<file path="config.mk">
export PLATFORM = asap7
export DESIGN_NAME = multi_thread_instruction_queue
export DESIGN_NICKNAME = d
export VERILOG_FILES = /design/src/rtl/multi_thread_instruction_queue_pkg.sv /design/src/rtl/multi_thread_instruction_queue_ib_thread_queue.sv /design/src/rtl/multi_thread_instruction_queue.sv
export SDC_FILE = /design/constraint.sdc
export NUM_CORES = 1
export LEC_CHECK = 0
export BUFFER_PORTS_ARGS = -buffer_cell BUFx2_ASAP7_75t_R
export CORE_UTILIZATION = 36
export CORNER = WC
export CTS_CLUSTER_DIAMETER = 40
export DETAILED_ROUTE_END_ITERATION = 8
export HOLD_SLACK_MARGIN = 8.0
export PLACE_DENSITY = 0.55
export SETUP_SLACK_MARGIN = 15.0
export SYNTH_ARGS = -nofsm -noshare
export SYNTH_HDL_FRONTEND = slang
export SYNTH_SLANG_ARGS = --single-unit
</file>
<file path="constraint.sdc">
# times in ps, capacitances in fF
create_clock -name clk -period 945 [get_ports clk]
set_input_delay 47.25 -clock clk [delete_from_list [all_inputs] [get_ports clk]]
set_output_delay 47.25 -clock clk [all_outputs]
set_load 3 [all_outputs]
</file>
<file path="src/rtl/multi_thread_instruction_queue_pkg.sv">
// Shared types for the per-thread decoded-instruction queue: thread ids,
// issue pipe selectors and the decoded-instruction record.
package multi_thread_instruction_queue_pkg;

  localparam int THREAD_NUMB_DEF = 4;
  localparam int PIPE_NUMB       = 4;
  localparam int THREAD_ID_W     = 2;
  localparam int DEPTH_DEF       = 8;

  typedef logic [THREAD_ID_W-1:0] thread_id_t;

  typedef enum logic [1:0] {
    PIPE_INT = 2'd0,
    PIPE_FP  = 2'd1,
    PIPE_MEM = 2'd2,
    PIPE_BR  = 2'd3
  } pipe_sel_t;

  typedef struct packed {
    thread_id_t  thread_id;
    pipe_sel_t   pipe_sel;
    logic [7:0]  opcode;
    logic [31:0] pc;
  } instruction_decoded_t;

  function automatic int occ_width(input int depth);
    return $clog2(depth + 1);
  endfunction

  typedef logic [occ_width(DEPTH_DEF)-1:0] ib_occupancy_t;

endpackage

</file>
<file path="src/rtl/multi_thread_instruction_queue_ib_thread_queue.sv">
// One thread's circular instruction queue; full/empty are decided from the
// occupancy counter alone, and error flags are sticky until reset.
module ib_thread_queue
  import multi_thread_instruction_queue_pkg::*;
#(
  parameter int DEPTH    = 8,
  parameter int AF_SLACK = 5,
  parameter int OCC_W    = 4
) (
  input  logic                 clk,
  input  logic                 reset_n,
  input  logic                 enq_i,
  input  logic                 deq_i,
  input  logic                 flush_i,
  input  instruction_decoded_t wdata_i,
  output instruction_decoded_t head_o,
  output logic [OCC_W-1:0]     occupancy_o,
  output logic                 almost_full_o,
  output logic                 overflow_err_o,
  output logic                 underflow_err_o
);

  localparam int PTR_W = $clog2(DEPTH);

  instruction_decoded_t mem_q [DEPTH];
  logic [PTR_W-1:0] head_q, head_d, tail_q, tail_d;
  logic [OCC_W-1:0] occ_q, occ_d;
  logic             ovf_q, ovf_d, udf_q, udf_d;
  logic             empty_s, full_s, wr_s, rd_s;

  always_comb begin
    empty_s = (occ_q == OCC_W'(0));
    full_s  = (occ_q == OCC_W'(DEPTH));
    wr_s    = enq_i & ~flush_i & ~full_s;
    rd_s    = deq_i & ~flush_i & ~empty_s;
    head_d  = head_q;
    tail_d  = tail_q;
    occ_d   = occ_q;
    ovf_d   = ovf_q;
    udf_d   = udf_q;
    if (flush_i) begin
      head_d = PTR_W'(0);
      tail_d = PTR_W'(0);
      occ_d  = OCC_W'(0);
    end else begin
      if (wr_s) tail_d = tail_q + PTR_W'(1);
      if (rd_s) head_d = head_q + PTR_W'(1);
      if (wr_s && !rd_s) begin
        occ_d = occ_q + OCC_W'(1);
      end else if (rd_s && !wr_s) begin
        occ_d = occ_q - OCC_W'(1);
      end else begin
        occ_d = occ_q;
      end
      // A full queue never reuses the slot freed by a same-cycle dequeue.
      ovf_d = ovf_q | (enq_i & full_s);
      udf_d = udf_q | (deq_i & empty_s);
    end
  end

  always_ff @(posedge clk or negedge reset_n) begin
    if (!reset_n) begin
      head_q <= PTR_W'(0);
      tail_q <= PTR_W'(0);
      occ_q  <= OCC_W'(0);
      ovf_q  <= 1'b0;
      udf_q  <= 1'b0;
    end else begin
      head_q <= head_d;
      tail_q <= tail_d;
      occ_q  <= occ_d;
      ovf_q  <= ovf_d;
      udf_q  <= udf_d;
    end
  end

  always_ff @(posedge clk) begin
    if (wr_s) mem_q[tail_q] <= wdata_i;
  end

  assign head_o          = mem_q[head_q];
  assign occupancy_o     = occ_q;
  assign almost_full_o   = (occ_q >= OCC_W'(DEPTH - AF_SLACK));
  assign overflow_err_o  = ovf_q;
  assign underflow_err_o = udf_q;

endmodule

</file>
<file path="src/rtl/multi_thread_instruction_queue.sv">
// Per-thread decoded-instruction queues between Decode and the scheduler:
// enqueue demux by thread id, rollback flush, and enable/stall issue gating.
module multi_thread_instruction_queue
  import multi_thread_instruction_queue_pkg::*;
#(
  parameter int  THREAD_NUMB = THREAD_NUMB_DEF,
  parameter int  DEPTH       = 8,
  parameter int  AF_SLACK    = 5,
  localparam int OCC_W       = $clog2(DEPTH + 1)
) (
  input  logic                                        clk,
  input  logic                                        reset_n,
  input  logic                                        enable,
  input  logic                                        dec_valid,
  input  instruction_decoded_t                        dec_instr,
  input  logic [THREAD_NUMB-1:0]                      is_thread_scheduled_mask,
  input  logic [THREAD_NUMB-1:0]                      rb_valid,
  input  logic [THREAD_NUMB-1:0][PIPE_NUMB-1:0]       pipe_stall_mask,
  output logic [THREAD_NUMB-1:0]                      ib_fifo_full,
  output logic [THREAD_NUMB-1:0]                      ib_instructions_valid,
  output instruction_decoded_t [THREAD_NUMB-1:0]      ib_instructions,
  output logic [THREAD_NUMB-1:0][OCC_W-1:0]           ib_occupancy,
  output logic [THREAD_NUMB-1:0]                      ib_overflow_err,
  output logic [THREAD_NUMB-1:0]                      ib_underflow_err
);

  logic [THREAD_NUMB-1:0] enq_s, deq_s;

  for (genvar t = 0; t < THREAD_NUMB; t++) begin : g_thread
    assign enq_s[t] = dec_valid & (dec_instr.thread_id == thread_id_t'(t)) & ~rb_valid[t];
    assign deq_s[t] = is_thread_scheduled_mask[t] & ~rb_valid[t];

    ib_thread_queue #(
      .DEPTH    (DEPTH),
      .AF_SLACK (AF_SLACK),
      .OCC_W    (OCC_W)
    ) u_queue (
      .clk             (clk),
      .reset_n         (reset_n),
      .enq_i           (enq_s[t]),
      .deq_i           (deq_s[t]),
      .flush_i         (rb_valid[t]),
      .wdata_i         (dec_instr),
      .head_o          (ib_instructions[t]),
      .occupancy_o     (ib_occupancy[t]),
      .almost_full_o   (ib_fifo_full[t]),
      .overflow_err_o  (ib_overflow_err[t]),
      .underflow_err_o (ib_underflow_err[t])
    );
  end

  // Issue gating uses registered occupancy only, never the same-cycle dequeue.
  always_comb begin
    ib_instructions_valid = '0;
    for (int t = 0; t < THREAD_NUMB; t++) begin
      if (ib_occupancy[t] != OCC_W'(0)) begin
        ib_instructions_valid[t] = enable & ~pipe_stall_mask[t][ib_instructions[t].pipe_sel];
      end else begin
        ib_instructions_valid[t] = 1'b0;
      end
    end
  end

endmodule

</file>
<file path="asap7_excerpts/config.mk">
# From asap7/config.mk (excerpt)
# The design's config.mk overrides what is set with ?=.
export DONT_USE_CELLS          = *x1p*_ASAP7* *xp*_ASAP7*
export DONT_USE_CELLS          += SDF* ICG*
export IO_PLACER_H             ?= M4
export IO_PLACER_V             ?= M5
export PLACE_DENSITY ?= 0.60
export MIN_ROUTING_LAYER       ?= M2
export MIN_CLK_ROUTING_LAYER   ?= M4
export MAX_ROUTING_LAYER       ?= M7
</file>
<file path="asap7_excerpts/tech.lef">
# From asap7/lef/asap7_tech_1x_201209.lef (excerpt)
LAYER M1
  TYPE ROUTING ;
  DIRECTION VERTICAL ;
  PITCH 0.036 ;
  WIDTH 0.018 ;
END M1
LAYER M2
  TYPE ROUTING ;
  DIRECTION HORIZONTAL ;
  WIDTH 0.018 ;
  PITCH 0.045 0.036 ;
END M2
LAYER M3
  TYPE ROUTING ;
  DIRECTION VERTICAL ;
  PITCH 0.036 ;
  WIDTH 0.018 ;
END M3
LAYER M4
  TYPE ROUTING ;
  DIRECTION HORIZONTAL ;
  PITCH 0.048 ;
  WIDTH 0.024 ;
END M4
LAYER M5
  TYPE ROUTING ;
  DIRECTION VERTICAL ;
  PITCH 0.048 ;
  WIDTH 0.024 ;
END M5
LAYER M6
  TYPE ROUTING ;
  DIRECTION HORIZONTAL ;
  PITCH 0.064 ;
  WIDTH 0.032 ;
END M6
LAYER M7
  TYPE ROUTING ;
  DIRECTION VERTICAL ;
  PITCH 0.064 ;
  WIDTH 0.032 ;
  TYPE ROUTING ;
  DIRECTION VERTICAL ;
END M7
# From asap7/lef/asap7sc7p5t_28_R_1x_220121a.lef (excerpt)
SITE asap7sc7p5t
  CLASS CORE ;
  SIZE 0.054 BY 0.270 ;
END asap7sc7p5t
</file>
<file path="asap7_excerpts/setRC.tcl">
# From asap7/setRC.tcl (excerpt)
# Resistance in kohm and capacitance in fF, per um of wire. Final timing uses extracted values instead.
set_layer_rc -layer M2 -resistance 4.62311E-02 -capacitance 1.84542E-01
set_layer_rc -layer M3 -resistance 3.63251E-02 -capacitance 1.53955E-01
set_layer_rc -layer M4 -resistance 2.03083E-02 -capacitance 1.89434E-01
set_layer_rc -layer M5 -resistance 1.93005E-02 -capacitance 1.71593E-01
set_layer_rc -layer M6 -resistance 1.18619E-02 -capacitance 1.76146E-01
set_layer_rc -layer M7 -resistance 1.25311E-02 -capacitance 1.47030E-01
set_wire_rc -signal -resistance 3.23151E-02 -capacitance 1.73323E-01
set_wire_rc -clock -resistance 5.13971E-02 -capacitance 1.44549E-01
</file>
<file path="asap7_excerpts/cells.lib">
/* An excerpt, not the whole library; the values are those that the flow read. It holds, for a
   selection of cell families, the type with the most total area after synthesis of run 1. Some
   cells of the worst setup path after synthesis of run 1 are included. Some of that path's arcs
   have their delay table, with only the index points near the path's slews and loads. Where several
   tables fit an arc's edges, the slowest sets its delay; tables that set no delay on this path are
   left out. All files have the units and conditions of the first. Other cells, attributes and
   tables are omitted. */
/* asap7/lib/NLDM/asap7sc7p5t_AO_RVT_SS_nldm_211120.lib.gz */
library (asap7sc7p5t_AO_RVT_SS_nldm_211120) {
  delay_model : table_lookup;
  capacitive_load_unit (1,ff);
  leakage_power_unit : "1pW";
  time_unit : "1ps";
  voltage_unit : "1V";
  nom_temperature : 100;
  nom_voltage : 0.63;
  operating_conditions (PVT_0P63V_100C) {
    process : 1;
    temperature : 100;
    voltage : 0.63;
  }
  lu_table_template (delay_template_7x7_x1) {
    variable_1 : input_net_transition;
    variable_2 : total_output_net_capacitance;
  }
  cell (AO21x1_ASAP7_75t_R) {
    area : 0.08748;
    leakage_power () {
      value : 1595.57;
    }
    pin (Y) {
      direction : output;
      function : "(A1 * A2) + (B)";
      max_capacitance : 46.08;
      timing () {
        related_pin : "B";
        timing_sense : positive_unate;
        timing_type : combinational;
        when : "(!A1 * A2)";
        cell_fall (delay_template_7x7_x1) {
          index_1 ("10, 20");
          index_2 ("0.72, 1.44, 2.88");
          values ( \
            "32.5565, 37.1781, 45.1118", \
            "34.9007, 39.5338, 47.4676" \
          );
        }
      }
    }
    pin (A1) {
      direction : input;
      capacitance : 0.514506;
    }
    pin (A2) {
      direction : input;
      capacitance : 0.528252;
    }
    pin (B) {
      direction : input;
      capacitance : 0.529141;
    }
  }
}
/* asap7/lib/NLDM/asap7sc7p5t_INVBUF_RVT_SS_nldm_220122.lib.gz */
library (asap7sc7p5t_INVBUF_RVT_SS_nldm_211120) {
  lu_table_template (delay_template_7x7_x1) {
    variable_1 : input_net_transition;
    variable_2 : total_output_net_capacitance;
  }
  cell (BUFx2_ASAP7_75t_R) {
    area : 0.0729;
    pin (Y) {
      direction : output;
      function : "A";
      max_capacitance : 92.16;
      timing () {
        related_pin : "A";
        timing_sense : positive_unate;
        timing_type : combinational;
        cell_fall (delay_template_7x7_x1) {
          index_1 ("10, 20, 40, 80");
          index_2 ("2.88, 5.76");
          values ( \
            "33.9744, 41.8852", \
            "37.607, 45.5072", \
            "44.6455, 52.5143", \
            "56.051, 64.2226" \
          );
        }
      }
    }
    pin (A) {
      direction : input;
      capacitance : 0.5065;
    }
  }
  cell (BUFx3_ASAP7_75t_R) {
    area : 0.08748;
    pin (Y) {
      direction : output;
      function : "A";
      max_capacitance : 92.16;
      timing () {
        related_pin : "A";
        timing_sense : positive_unate;
        timing_type : combinational;
        cell_fall (delay_template_7x7_x1) {
          index_1 ("10, 20");
          index_2 ("2.88, 5.76, 11.52");
          values ( \
            "29.8185, 35.4588, 45.4512", \
            "33.4763, 39.1304, 49.1311" \
          );
        }
      }
    }
    pin (A) {
      direction : input;
      capacitance : 0.587707;
    }
  }
}
/* asap7/lib/NLDM/asap7sc7p5t_OA_RVT_SS_nldm_211120.lib.gz */
library (asap7sc7p5t_OA_RVT_SS_nldm_211120) {
  lu_table_template (delay_template_7x7_x1) {
    variable_1 : input_net_transition;
    variable_2 : total_output_net_capacitance;
  }
  cell (OA211x2_ASAP7_75t_R) {
    area : 0.11664;
    leakage_power () {
      value : 2244.72;
    }
    pin (Y) {
      direction : output;
      function : "(A1 * B * C) + (A2 * B * C)";
      max_capacitance : 92.16;
      timing () {
        related_pin : "A2";
        timing_sense : positive_unate;
        timing_type : combinational;
        cell_fall (delay_template_7x7_x1) {
          index_1 ("5, 10, 20, 40");
          index_2 ("1.44, 2.88");
          values ( \
            "48.666, 54.7872", \
            "50.0065, 56.1222", \
            "52.4528, 58.554", \
            "58.2497, 64.3504" \
          );
        }
      }
      timing () {
        related_pin : "C";
        timing_sense : positive_unate;
        timing_type : combinational;
        when : "(A1 * A2 * B)";
        cell_fall (delay_template_7x7_x1) {
          index_1 ("20, 40");
          index_2 ("1.44, 2.88");
          values ( \
            "60.2558, 66.5479", \
            "67.6786, 73.9354" \
          );
        }
      }
    }
    pin (A1) {
      direction : input;
      capacitance : 0.452518;
    }
    pin (A2) {
      direction : input;
      capacitance : 0.481403;
    }
    pin (B) {
      direction : input;
      capacitance : 0.364942;
    }
    pin (C) {
      direction : input;
      capacitance : 0.375156;
    }
  }
  cell (OA21x2_ASAP7_75t_R) {
    area : 0.10206;
    pin (Y) {
      direction : output;
      function : "(A1 * B) + (A2 * B)";
      max_capacitance : 92.16;
      timing () {
        related_pin : "A2";
        timing_sense : positive_unate;
        timing_type : combinational;
        cell_fall (delay_template_7x7_x1) {
          index_1 ("5, 10, 20");
          index_2 ("1.44, 2.88, 5.76");
          values ( \
            "36.3542, 41.6425, 50.3107", \
            "37.5115, 42.8057, 51.4947", \
            "40.2472, 45.5464, 54.2292" \
          );
        }
      }
    }
    pin (A1) {
      direction : input;
      capacitance : 0.513005;
    }
    pin (A2) {
      direction : input;
      capacitance : 0.542924;
    }
    pin (B) {
      direction : input;
      capacitance : 0.531608;
    }
  }
}
/* asap7/lib/NLDM/asap7sc7p5t_SEQ_RVT_SS_nldm_220123.lib */
library (asap7sc7p5t_SEQ_RVT_SS_nldm_220123) {
  lu_table_template (delay_template_7x7) {
    variable_1 : input_net_transition;
    variable_2 : total_output_net_capacitance;
  }
  cell (DFFASRHQNx1_ASAP7_75t_R) {
    area : 0.37908;
    pin (QN) {
      direction : output;
      function : "IQN";
      max_capacitance : 46.08;
      timing () {
        related_pin : "CLK";
        timing_sense : non_unate;
        timing_type : rising_edge;
        cell_fall (delay_template_7x7) {
          index_1 ("5, 10");
          index_2 ("2.88, 5.76, 11.52");
          values ( \
            "103.894, 124.444, 157.11", \
            "105.75, 126.286, 158.988" \
          );
        }
      }
    }
    pin (CLK) {
      direction : input;
      capacitance : 0.433982;
    }
    pin (D) {
      direction : input;
      capacitance : 0.527811;
    }
    pin (RESETN) {
      direction : input;
      capacitance : 0.704025;
    }
    pin (SETN) {
      direction : input;
      capacitance : 1.02641;
    }
    ff (IQN,IQNN) {
      clear : "!SETN";
      clocked_on : "CLK";
      next_state : "!D";
      preset : "!RESETN";
    }
  }
  cell (DFFHQNx1_ASAP7_75t_R) {
    area : 0.2916;
    leakage_power () {
      value : 3148.24;
    }
    pin (QN) {
      direction : output;
      function : "IQN";
      max_capacitance : 46.08;
    }
    pin (CLK) {
      direction : input;
      capacitance : 0.446638;
    }
    pin (D) {
      direction : input;
      capacitance : 0.524726;
    }
    ff (IQN,IQNN) {
      clocked_on : "CLK";
      next_state : "!D";
    }
  }
}
/* asap7/lib/NLDM/asap7sc7p5t_SIMPLE_RVT_SS_nldm_211120.lib.gz */
library (asap7sc7p5t_SIMPLE_RVT_SS_nldm_211120) {
  cell (NAND2x1_ASAP7_75t_R) {
    area : 0.08748;
    leakage_power () {
      value : 1019.9;
    }
    pin (Y) {
      direction : output;
      function : "(!A) + (!B)";
      max_capacitance : 46.08;
    }
    pin (A) {
      direction : input;
      capacitance : 0.924899;
    }
    pin (B) {
      direction : input;
      capacitance : 0.924444;
    }
  }
  cell (NOR2x1_ASAP7_75t_R) {
    area : 0.08748;
    leakage_power () {
      value : 1352.53;
    }
    pin (Y) {
      direction : output;
      function : "(!A * !B)";
      max_capacitance : 46.08;
    }
    pin (A) {
      direction : input;
      capacitance : 0.940205;
    }
    pin (B) {
      direction : input;
      capacitance : 0.955654;
    }
  }
}
</file>
# Use of the excerpt's cells after synthesis of run 1
# synth_cell_usage
cell_type	count	area_um2
DFFHQNx1	1408	410.573
AO21x1	1275	111.537
NOR2x1	1009	88.267
NAND2x1	751	65.697
OA211x2	535	62.402
OA21x2	404	41.232
BUFx2	496	36.158
DFFASRHQNx1	48	18.196
BUFx3	111	9.710
types not in the excerpt (34)	1831	156.312
total	7868	1000.086

# Slew, load and delay along the worst setup path after synthesis of run 1
# Ideal clock, no wire load.
# synth_launch
kind	reg-to-output
launch_clk_at_ps	0.0
# synth_arcs
cell_type	arc	edge_in_out	in_slew_ps	load_cap_fF	cell_delay_ps	t_out_ps
DFFASRHQNx1	CLK to QN	rise to fall	0.0	3.78	108.5	108.5
BUFx2	A to Y	fall to fall	68.5	4.97	58.7	167.1
OA211x2	A2 to Y	fall to fall	33.3	0.54	52.5	219.7
OA21x2	A2 to Y	fall to fall	19.9	0.53	36.9	256.5
AO21x1	B to Y	fall to fall	13.4	0.59	32.5	289.0
BUFx3	A to Y	fall to fall	15.2	4.27	34.5	323.5
OA211x2	C to Y	fall to fall	21.7	0.48	56.7	380.2
OA211x2	A2 to Y	fall to fall	19.6	0.51	48.4	428.6
BUFx2	A to Y	fall to fall	19.7	3.00	37.8	466.4
# synth_path_end
arrival_ps	466.4
required_ps	897.8
path_slack_ps	431.4

==> reports/metrics.cfg, run 1 <==
[status]
status = complete, no violations

[worst_setup_path]
worst-path-buf-inv = 3
startpoint_type = register
worstPathCellList = BUFx6f -> BUFx5 -> OA211x2 -> OR3x1 -> OA21x2 -> BUFx2
critPathArrivalTime_ps = 788
end_kind = output port
max_stage_delay_ps = 123
cpLargestDelayFamily = buffers and inverters
cp_slowest_cell = BUFx5
required_ps = 898
cp_max_fo = 90
worstSetupPathType = register to output port

[placed_design]
dp_hpwl_mm = 14.4
place_inst = 8201
portBuffers = 279
place.gp.congestion = 0.549

[sta]
post-route-period-util = 0.884
rsz0062_at_grt = no
relSlewSlack = 0.109
clock.fmax_ghz = 1.20
finalCriticalPeriod_ps = 835
skew_ps = 16.0
finalHoldViolCount = 0
setup_tns_ps = 0
setup_viol = 0
tightest_slew_ps = 285
slew_violations = 0

[drt]
wl_per_cell_um = 2.70
ant_nets = 0
drt_pass1_iterations = 4
drc_errors = 0
drtIter0Drc = 1334
dr_total_vias = 66191
viasPerCell = 7.80
wl_mm = 22.9

[yosys]
yosysSeqAreaShare = 0.429
ys_ff_latch = 1456
syn_area_um2 = 1000
yosys.area_share.adder = 0
async_flop_share = 0.0330
syn_area_per_cell_um2 = 0.127
synthCells = 7868
synth_comb_area_leader = compound AO/OA/AOI/OAI gates
synth-xor-area-share = 0.00192
synth_compound_area_frac = 0.253
synth-simple-area-share = 0.215
ys_warn_count = 1
synth_flop_cell = DFFHQNx1
ys_types = 43

[floorplan]
core_region_area_um2 = 2760
die_w_um = 54.7
fp-row-count = 194
start_util = 0.363
die_h_um = 54.7
io_pins = 280
die_area_um2 = 2990

[layout]
syn_to_final_growth_pct = 4.52
layout-drive-gt1-share = 0.285
fin_cells = 8491
nFillCells = 13000
diodes = 0
finalNetCount = 7908

[grt]
grt_max_degree = 91
grt_pass1_vias = 58610
grt_overflow = 0
grt_util_all_layers = 0.0893
grt_pass1_wl_mm = 33.9

[power]
ir_worst_vdd_uv = 1860
p_per_area_nw_per_um2 = 4110
p_leak_nw = 13700

[clocking]
clkTransAtPathRegs_ps = 23
cts_buffer_depth = 3
cts_tree = built
cts_root_buf = BUFx16f
cts.sinks = 1456
h-tree-depth = 3
postCtsSetupRepairBufs = 0
clock_latency_ps = 139
cts_made_buffers = 88

[hold_path]
hp-class = primary input to register

[run]
cap_violations = 0

[cell usage after synthesis (all sizes together), types with 7 or more instances]
| cell | count | share of area |
|---|---|---|
| AO21 | 1437 | 0.13 |
| OA211 | 535 | 0.062 |
| AOI211 | 8 | 0.0014 |
| NOR2 | 1009 | 0.088 |
| OR4 | 13 | 0.0013 |
| AND4 | 27 | 0.0028 |
| XNOR2 | 12 | 0.0019 |
| INV | 654 | 0.029 |
| DFFASRHQN | 48 | 0.018 |
| OR2 | 147 | 0.013 |
| OAI22 | 7 | 0.0010 |
| DFFHQN | 1408 | 0.41 |
| AND3 | 75 | 0.0066 |
| OAI21 | 140 | 0.016 |
| OA21 | 404 | 0.041 |
| AND2 | 209 | 0.018 |
| NAND2 | 756 | 0.066 |
| BUF | 757 | 0.073 |
| OR3 | 199 | 0.017 |
[cell usage in the layout (no fill, tap or decap), types with 9 or more instances in the layout]
cell type	count
AND2x2	206
AND3x1	71
AND4x1	21
AO21x1	1275
AO21x2	162
BUFx10	10
BUFx16f	9
BUFx2	510
BUFx24	96
BUFx3	21
BUFx4f	15
BUFx5	38
BUFx6f	28
DFFASRHQNx1	48
DFFHQNx1	1408
INVx1	636
INVx2	10
INVx3	14
NAND2x1	751
NOR2x1	1009
OA211x2	535
OA21x2	404
OAI21x1	140
OR2x2	147
OR3x1	199
OR4x1	13
TIEHIx1	48
XNOR2x2	12
[timing repair]
item	in CTS	in global routing
hold buffers	129	0
hold endpoints to repair	385	0
resized for setup	0	0
[final timing paths]
| path | startpoint | to | slack, ps | cells past startpoint |
|---|---|---|---|---|
| max in group asynchronous | reset_n | g_thread[1].u_queue.head_q[1]$_DFFE_PN0P_ | 836 | 5 |
| worst min-delay path | dec_instr[4] | g_thread[3].u_queue.mem_q[5][4]$_DFFE_PP_ | 27 | 2 |
| worst min register to register | g_thread[3].u_queue.mem_q[6][42]$_DFFE_PP_ | g_thread[3].u_queue.mem_q[6][42]$_DFFE_PP_ | 73 | 1 |
| min in group asynchronous | reset_n | g_thread[3].u_queue.tail_q[2]$_DFFE_PN0P_ | 45 | 5 |
| worst max register to register | g_thread[3].u_queue.occupancy_o[0]$_DFFE_PN0P_ | g_thread[3].u_queue.mem_q[1][13]$_DFFE_PP_ | 218 | 7 |
| worst max-delay path | g_thread[3].u_queue.head_q[0]$_DFFE_PN0P_ | ib_instructions[138] | 110 | 6 |
[kinds of logic (layout without fill, tap and decap cells)]
kind of cell,after synthesis,in the layout
AO/OA/AOI/OAI,2547,2547
AND/OR/NAND/NOR,2441,2441
flip-flops,1456,1456
buffers and inverters,1411,1403
XOR/XNOR,12,12
other,1,48
[routing by layer]
metal	track usage	vias up	routed length, um
M1	-	25638	-
M3	0.178	2677	10800
M6	0	0	7
M4	0.0152	310	1540
M7	0	-	0
M2	0.230	37562	10200
M5	0.0119	4	356
[final cells by class]
cell class	count	area (um2)	area share
Multi-Input combinational cell	5000	470	0.449
Sequential cell	1456	429	0.410
Clock buffer	140	49.4	0.0473
Timing Repair Buffer	588	46.9	0.0448
Inverter	654	29.2	0.0279
Tap cell	584	17.0	0.0163
Clock inverter	21	2.43	0.00233
Tie cell	48	2.10	0.00201
[stage by stage]
step                cell area [um2]  hold slack (ps)  setup slack (ps)  total power [mW]   util
floorplan                      1000             19.0               431              2.64      -
global placement                984             73.9               262              2.88  0.357
detailed placement              984             73.3               248              2.88  0.357
CTS                            1050             8.26               122              4.33  0.379
global route                   1050             20.2              96.3              4.42  0.379
finish                         1050             26.7               110              4.30  0.379
[registers in the layout (all words and copies together) (netlist names)]
| register | count |
|---|---|
| g_thread.u_queue.head_q | 12 |
| g_thread.u_queue.mem_q | 1408 |
| g_thread.u_queue.occupancy_o | 16 |
| g_thread.u_queue.overflow_err_o | 4 |
| g_thread.u_queue.tail_q | 12 |
| g_thread.u_queue.underflow_err_o | 4 |
[power breakdown]
group | switching (mW) | total, mW | internal, mW | leakage [nW]
clock | 0.537 | 1.47 | 0.927 | 1130
combinational | 0.560 | 1.17 | 0.603 | 8080
sequential | 0.0758 | 1.66 | 1.58 | 4530
total | 1.17 | 4.30 | 3.11 | 13700
Power figures use the tool's default switching activity.
==> run 2: changes to the inputs <==
--- a/config.mk
+++ b/config.mk
@@ -11,7 +11,7 @@
 export CTS_CLUSTER_DIAMETER = 40
 export DETAILED_ROUTE_END_ITERATION = 8
 export HOLD_SLACK_MARGIN = 8.0
-export PLACE_DENSITY = 0.55
+export PLACE_DENSITY = 0.57
 export SETUP_SLACK_MARGIN = 15.0
 export SYNTH_ARGS = -nofsm -noshare
 export SYNTH_HDL_FRONTEND = slang
==> run 2 against run 1 <==
- clock-buffer cell count shrank 7
- utilization shrank 0.16 points
- global-route usage shrank 0.063 points
- worst hold slack lost 2.2 ps
- cell area shrank 0.42%
- sequential power is essentially flat
- critical path depth grew 1
- cell count shrank 0.45%
- highest routed layer is now M5
==> reports/metrics.cfg, run 2 (same netlist as run 1, synthesis figures left out) <==
[status]
status = complete, no violations

[sta]
worst_slack_ps = 108  ; -2.32 ps
finalCriticalPeriod_ps = 837  ; +2.32 ps
relSlewSlack = 0.129  ; +0.0192
slew_violations = 0  ; unchanged
post-route-period-util = 0.886  ; +0.00246
hold_ws_ps = 24.6  ; -2.17 ps
setup_viol = 0  ; unchanged
finalHoldViolCount = 0  ; unchanged
setup_tns_ps = 0  ; unchanged
rsz0062_at_grt = no
clock.fmax_ghz = 1.19  ; -0.28%
tightest_slew_ps = 279  ; -6.14 ps
skew_ps = 17.2  ; +1.18 ps

[layout]
syn_to_final_growth_pct = 4.08
final_cell_area_um2 = 1040  ; -0.42%
seq_area_um2 = 429  ; unchanged
diodes = 0  ; unchanged
nFillCells = 12999  ; -0.0077%
layout_common_cells = DFFHQNx1, AO21x1, NOR2x1
final_common_cell = DFFHQNx1
multiInputGateArea_um2 = 470  ; unchanged
largest_reg_flops = 1408  ; unchanged
layout-drive-gt1-share = 0.282  ; -0.00345
finalNetCount = 7873  ; -0.44%
regMostFlops = g_thread.u_queue.mem_q

[floorplan]
core_region_area_um2 = 2760  ; unchanged
die_w_um = 54.7  ; unchanged
fp-row-count = 194  ; unchanged
io_pins = 280  ; unchanged
start_util = 0.363  ; unchanged
die_h_um = 54.7  ; unchanged
die_area_um2 = 2990  ; unchanged

[grt]
grt_pass1_vias = 58810  ; +0.34%
grt_util_all_layers = 0.0887  ; -0.000633
grt_overflow = 0  ; unchanged
grt_max_degree = 88  ; -3.3%
grt_pass1_wl_mm = 33.7  ; -0.61%

[drt]
drc_errors = 0  ; unchanged
ant_nets = 0  ; unchanged
drt_pass1_iterations = 4  ; unchanged
viasPerCell = 7.84  ; +0.52%
dr_total_vias = 66237  ; +0.069%
wl_mm = 22.8  ; -0.67%
wl_per_cell_um = 2.70  ; -0.22%
drtIter0Drc = 1481  ; +11%

[clocking]
cts_root_buf = BUFx16f
cts_buffer_depth = 3  ; unchanged
hold_buffers = 111  ; -14%
clock_latency_ps = 141  ; +2 ps
clkTransAtPathRegs_ps = 23  ; about the same
cts_made_buffers = 85  ; -3.4%
h-tree-depth = 3  ; unchanged
postCtsSetupRepairBufs = 0  ; unchanged
cts.repair.resized = 0  ; unchanged
cts.sinks = 1456  ; unchanged
cts_tree = built

[worst_setup_path]
end_kind = output port
worstSetupPathType = register to output port
cp_max_fo = 31  ; -66%
cpLargestDelayFamily = buffers and inverters
critPathArrivalTime_ps = 790  ; +2 ps
max_stage_delay_ps = 184  ; +61 ps
required_ps = 898  ; about the same
startpoint_type = register
cp_slowest_cell = DFFASRHQNx1
worst-path-buf-inv = 3  ; unchanged
worstPathCellList = INVx2 -> BUFx3 -> AO21x1 -> AO21x1 -> OA211x2 -> OA211x2 -> BUFx2

[power]
ir_worst_vdd_uv = 2910  ; +56%
p_leak_nw = 13600  ; -0.86%
p_per_area_nw_per_um2 = 4080  ; -0.73%
p_total_mw = 4.25  ; -1.1%

[hold_path]
hp-class = primary input to register

[placed_design]
portBuffers = 279  ; unchanged
place.gp.congestion = 0.550  ; about the same
place_area_um2 = 983  ; -0.13%
place_ws_ps = 229  ; -18.5 ps
dp_hpwl_mm = 14.4  ; +0.33%

[run]
cap_violations = 0  ; unchanged

## run 2: changes by cell type in the layout (fill, tap and decap cells not counted), sizes merged
| cell | before | now |
|---|---|---|
| BUF | 728 | 689 |
| CKINVDC | 2 | 5 |
| INV | 673 | 671 |
## run 2: layout make-up
type / count / share of cell area
clock inverters: 22 / 0.00297
well taps: 584 / 0.0164
tie cells: 48 / 0.00202
flip-flops and latches: 1456 / 0.412
inverters: 654 / 0.0280
clock buffers: 133 / 0.0451
repair buffers: 556 / 0.0425
multi-input cells: 5000 / 0.451
## run 2: metrics by stage
stage | util | cells
final | 0.377 | 8453
after global routing | 0.377 | 8453
after CTS | 0.377 | 8453
after detailed placement | 0.356 | 8187
after global placement | 0.356 | 8187
after floorplan | - | 7915
## run 2: final timing paths
| kind | startpoint | endpoint | slack [ps] | cells after the start |
|---|---|---|---|---|
| setup / recovery | g_thread[2].u_queue.head_q[0]$_DFFE_PN0P_ | ib_instructions_valid[2] | 108 | 7 |
| hold / removal | dec_instr[9] | g_thread[3].u_queue.mem_q[5][9]$_DFFE_PP_ | 25 | 2 |
| setup reg to reg | g_thread[2].u_queue.occupancy_o[0]$_DFFE_PN0P_ | g_thread[2].u_queue.mem_q[3][17]$_DFFE_PP_ | 207 | 7 |
| hold reg to reg | g_thread[3].u_queue.mem_q[6][42]$_DFFE_PP_ | g_thread[3].u_queue.mem_q[6][42]$_DFFE_PP_ | 75 | 1 |
| max in group asynchronous | reset_n | g_thread[1].u_queue.overflow_err_o$_DFFE_PN0N_ | 822 | 5 |
| min in group asynchronous | reset_n | g_thread[3].u_queue.head_q[1]$_DFFE_PN0P_ | 34 | 5 |
## run 2: metal layers
layer  vias up  global-route usage  wire [um]
M2       37402               0.218       9650
M5           0              0.0130        404
M3        2927               0.183      11000
M4         343              0.0166       1720
M7           -                   0          0
M1       25565                   -          -
M6           0                   0          0
## run 2: power by group
| part | switching (mW) | internal [mW] |
|---|---|---|
| Sequential | 0.0779 | 1.58 |
| Combinational | 0.558 | 0.603 |
| Clock | 0.532 | 0.883 |
| Total | 1.17 | 3.06 |
==> run 3: changes to the inputs <==
--- a/config.mk
+++ b/config.mk
@@ -6,12 +6,12 @@
 export NUM_CORES = 1
 export LEC_CHECK = 0
 export BUFFER_PORTS_ARGS = -buffer_cell BUFx2_ASAP7_75t_R
-export CORE_UTILIZATION = 36
+export CORE_UTILIZATION = 50
 export CORNER = WC
 export CTS_CLUSTER_DIAMETER = 40
 export DETAILED_ROUTE_END_ITERATION = 8
 export HOLD_SLACK_MARGIN = 8.0
-export PLACE_DENSITY = 0.57
+export PLACE_DENSITY = 0.73
 export SETUP_SLACK_MARGIN = 15.0
 export SYNTH_ARGS = -nofsm -noshare
 export SYNTH_HDL_FRONTEND = slang
==> run 3 against run 2 <==
- setup slack gained 24 ps
- total power shrank 1.6%
- critical path depth is the same
- sequential share of layout area grew 0.39 points
- global-route usage grew 2.3 points
- cell count shrank 2.4%
- clock power shrank 4%
- combinational power is essentially flat
- wire length shrank 8.5%
- highest routed layer is now M6
- utilization grew 14 points
- largest cell class unchanged
==> reports/metrics.cfg, run 3 (same netlist as run 1, synthesis figures left out) <==
[status]
status = complete, no violations

[hold_path]
hp-class = primary input to register

[clocking]
clock_latency_ps = 133  ; -8 ps
cts_root_buf = BUFx16f
cts.sinks = 1456  ; unchanged
cts_tree = built
cts_made_buffers = 83  ; -2.4%
cts_buffer_depth = 3  ; unchanged
postCtsSetupRepairBufs = 0  ; unchanged
clkTransAtPathRegs_ps = 21  ; -2 ps
h-tree-depth = 3  ; unchanged

[worst_setup_path]
crit_top_cell = OA211x2
worstSetupPathType = register to output port
startpoint_type = register
max_stage_delay_ps = 177  ; -7 ps
worst-path-buf-inv = 2  ; -1
end_kind = output port
cp_slowest_cell = DFFASRHQNx1
worstPathCellList = INVx2 -> AND2x2 -> AO21x1 -> OR3x1 -> OA211x2 -> OA211x2 -> BUFx2
required_ps = 898  ; about the same
cpLargestDelayFamily = buffers and inverters
critPathArrivalTime_ps = 766  ; -24 ps
cp_max_fo = 28  ; -9.7%

[sta]
setup_viol = 0  ; unchanged
slew_violations = 0  ; unchanged
setup_tns_ps = 0  ; unchanged
relSlewSlack = 0.158  ; +0.0293
finalHoldViolCount = 0  ; unchanged
clock.fmax_ghz = 1.23  ; +3.0%
rsz0062_at_grt = no
skew_ps = 14.9  ; -2.26 ps
tightest_slew_ps = 269  ; -9.38 ps
post-route-period-util = 0.861  ; -0.0256
finalCriticalPeriod_ps = 813  ; -24.2 ps

[floorplan]
die_h_um = 46.7  ; -15%
fp-row-count = 165  ; -15%
die_w_um = 46.7  ; -15%
core_region_area_um2 = 1990  ; -28%
start_util = 0.503  ; +0.140
die_area_um2 = 2180  ; -27%
io_pins = 280  ; unchanged

[run]
cap_violations = 0  ; unchanged

[layout]
layout-drive-gt1-share = 0.278  ; -0.00321
finalNetCount = 7840  ; -0.42%
layout_common_cells = DFFHQNx1, AO21x1, NOR2x1
final_cell_area_um2 = 1030  ; -0.94%
diodes = 0  ; unchanged
final_common_cell = DFFHQNx1
largest_reg_flops = 1408  ; unchanged
regMostFlops = g_thread.u_queue.mem_q
syn_to_final_growth_pct = 3.10

[drt]
drtIter0Drc = 1673  ; +13%
drt_pass1_iterations = 4  ; unchanged
dr_total_vias = 66246  ; +0.014%
ant_nets = 0  ; unchanged
wl_m3_mm = 9.82  ; -11%
route.m4.wl_mm = 2.23  ; +30%
wl_mm = 20.9  ; -8.5%
viasPerCell = 8.03  ; +2.5%
wl_m2_mm = 8.46  ; -12%
drc_errors = 0  ; unchanged
wl_per_cell_um = 2.53  ; -6.2%

[grt]
grt_max_degree = 96  ; +9.1%
use_m4 = 0.0252  ; +0.00859
grt_util_all_layers = 0.112  ; +0.0231
gr-max-usage-layer = M2
grt_pass1_vias = 58938  ; +0.22%
grt_util_m2 = 0.281  ; +0.0630
grt_pass1_wl_mm = 31.7  ; -6.0%
grt_overflow = 0  ; unchanged
m3_usage = 0.223  ; +0.0402

[placed_design]
place_area_um2 = 977  ; -0.61%
portBuffers = 279  ; unchanged
dp_hpwl_mm = 13.1  ; -9.3%
place.gp.congestion = 0.576  ; +4.8%

[power]
ir_worst_vdd_uv = 1940  ; -33%
p_per_area_nw_per_um2 = 4050  ; -0.64%
p_total_mw = 4.18  ; -1.6%
p_leak_nw = 13500  ; -0.59%

[run 3: area by class of cell]
class	count	area, um2
repair buffers	525	41.9
multi-input cells	5000	470
clock buffers	130	45.2
well taps	413	12.0
clock inverters	21	2.49
fillers	9621	958
inverters	654	29.1
tie cells	48	2.10
flip-flops and latches	1456	429
[run 3: worst reg2reg max path, stage by stage, from the launching register on]
cell	delay (ps)
DFFASRHQNx1	136
AND3x2	56
AOI211x1	123
AND3x1	127
AND2x2	122
BUFx2	115
NOR2x1	36
AO21x1	38
BUFx2	29
[run 3: path summary, 6_finish.rpt]
kind / cells past startpoint / slack [ps] / startpoint / to
setup / recovery: 7 / 132 / g_thread[3].u_queue.head_q[2]$_DFFE_PN0P_ / ib_instructions_valid[3]
hold / removal: 2 / 23 / dec_instr[4] / g_thread[3].u_queue.mem_q[6][4]$_DFFE_PP_
setup reg to reg: 8 / 153 / g_thread[2].u_queue.occupancy_o[0]$_DFFE_PN0P_ / g_thread[2].u_queue.mem_q[3][23]$_DFFE_PP_
hold reg to reg: 1 / 76 / g_thread[3].u_queue.mem_q[3][42]$_DFFE_PP_ / g_thread[3].u_queue.mem_q[3][42]$_DFFE_PP_
max in group asynchronous: 5 / 840 / reset_n / g_thread[2].u_queue.head_q[0]$_DFFE_PN0P_
min in group asynchronous: 5 / 36 / reset_n / g_thread[0].u_queue.underflow_err_o$_DFFE_PN0N_
[run 3: what timing repair did]
| item | 4_1_cts | 5_1_grt |
|---|---|---|
| hold buffers | 87 | 0 |
| setup endpoints to repair | 0 | 0 |
| hold endpoints to repair | 275 | 0 |
| resized for setup | 0 | 0 |
[run 3: stage by stage]
stage	util	cells	setup WS (ps)	hold WS, ps
final	0.518	8247	132	23.3
after global placement	0.491	8008	212	69.0
after detailed placement	0.491	8008	201	70.1
after floorplan	-	7915	431	19.0
after CTS	0.518	8246	123	8.47
after global routing	0.518	8247	109	15.7
[run 3: metal layers]
metal	up-vias	part of all wire
M1	25497	-
M2	36745	0.41
M3	3682	0.47
M4	318	0.11
M5	4	0.017
M6	0	0.00048
M7	-	0
[run 3: power breakdown]
| part | internal, mW | leakage, nW | switching, mW |
|---|---|---|---|
| registers | 1.58 | 4530 | 0.0789 |
| logic | 0.603 | 7980 | 0.547 |
| clock network | 0.845 | 1030 | 0.514 |
| total | 3.03 | 13500 | 1.14 |
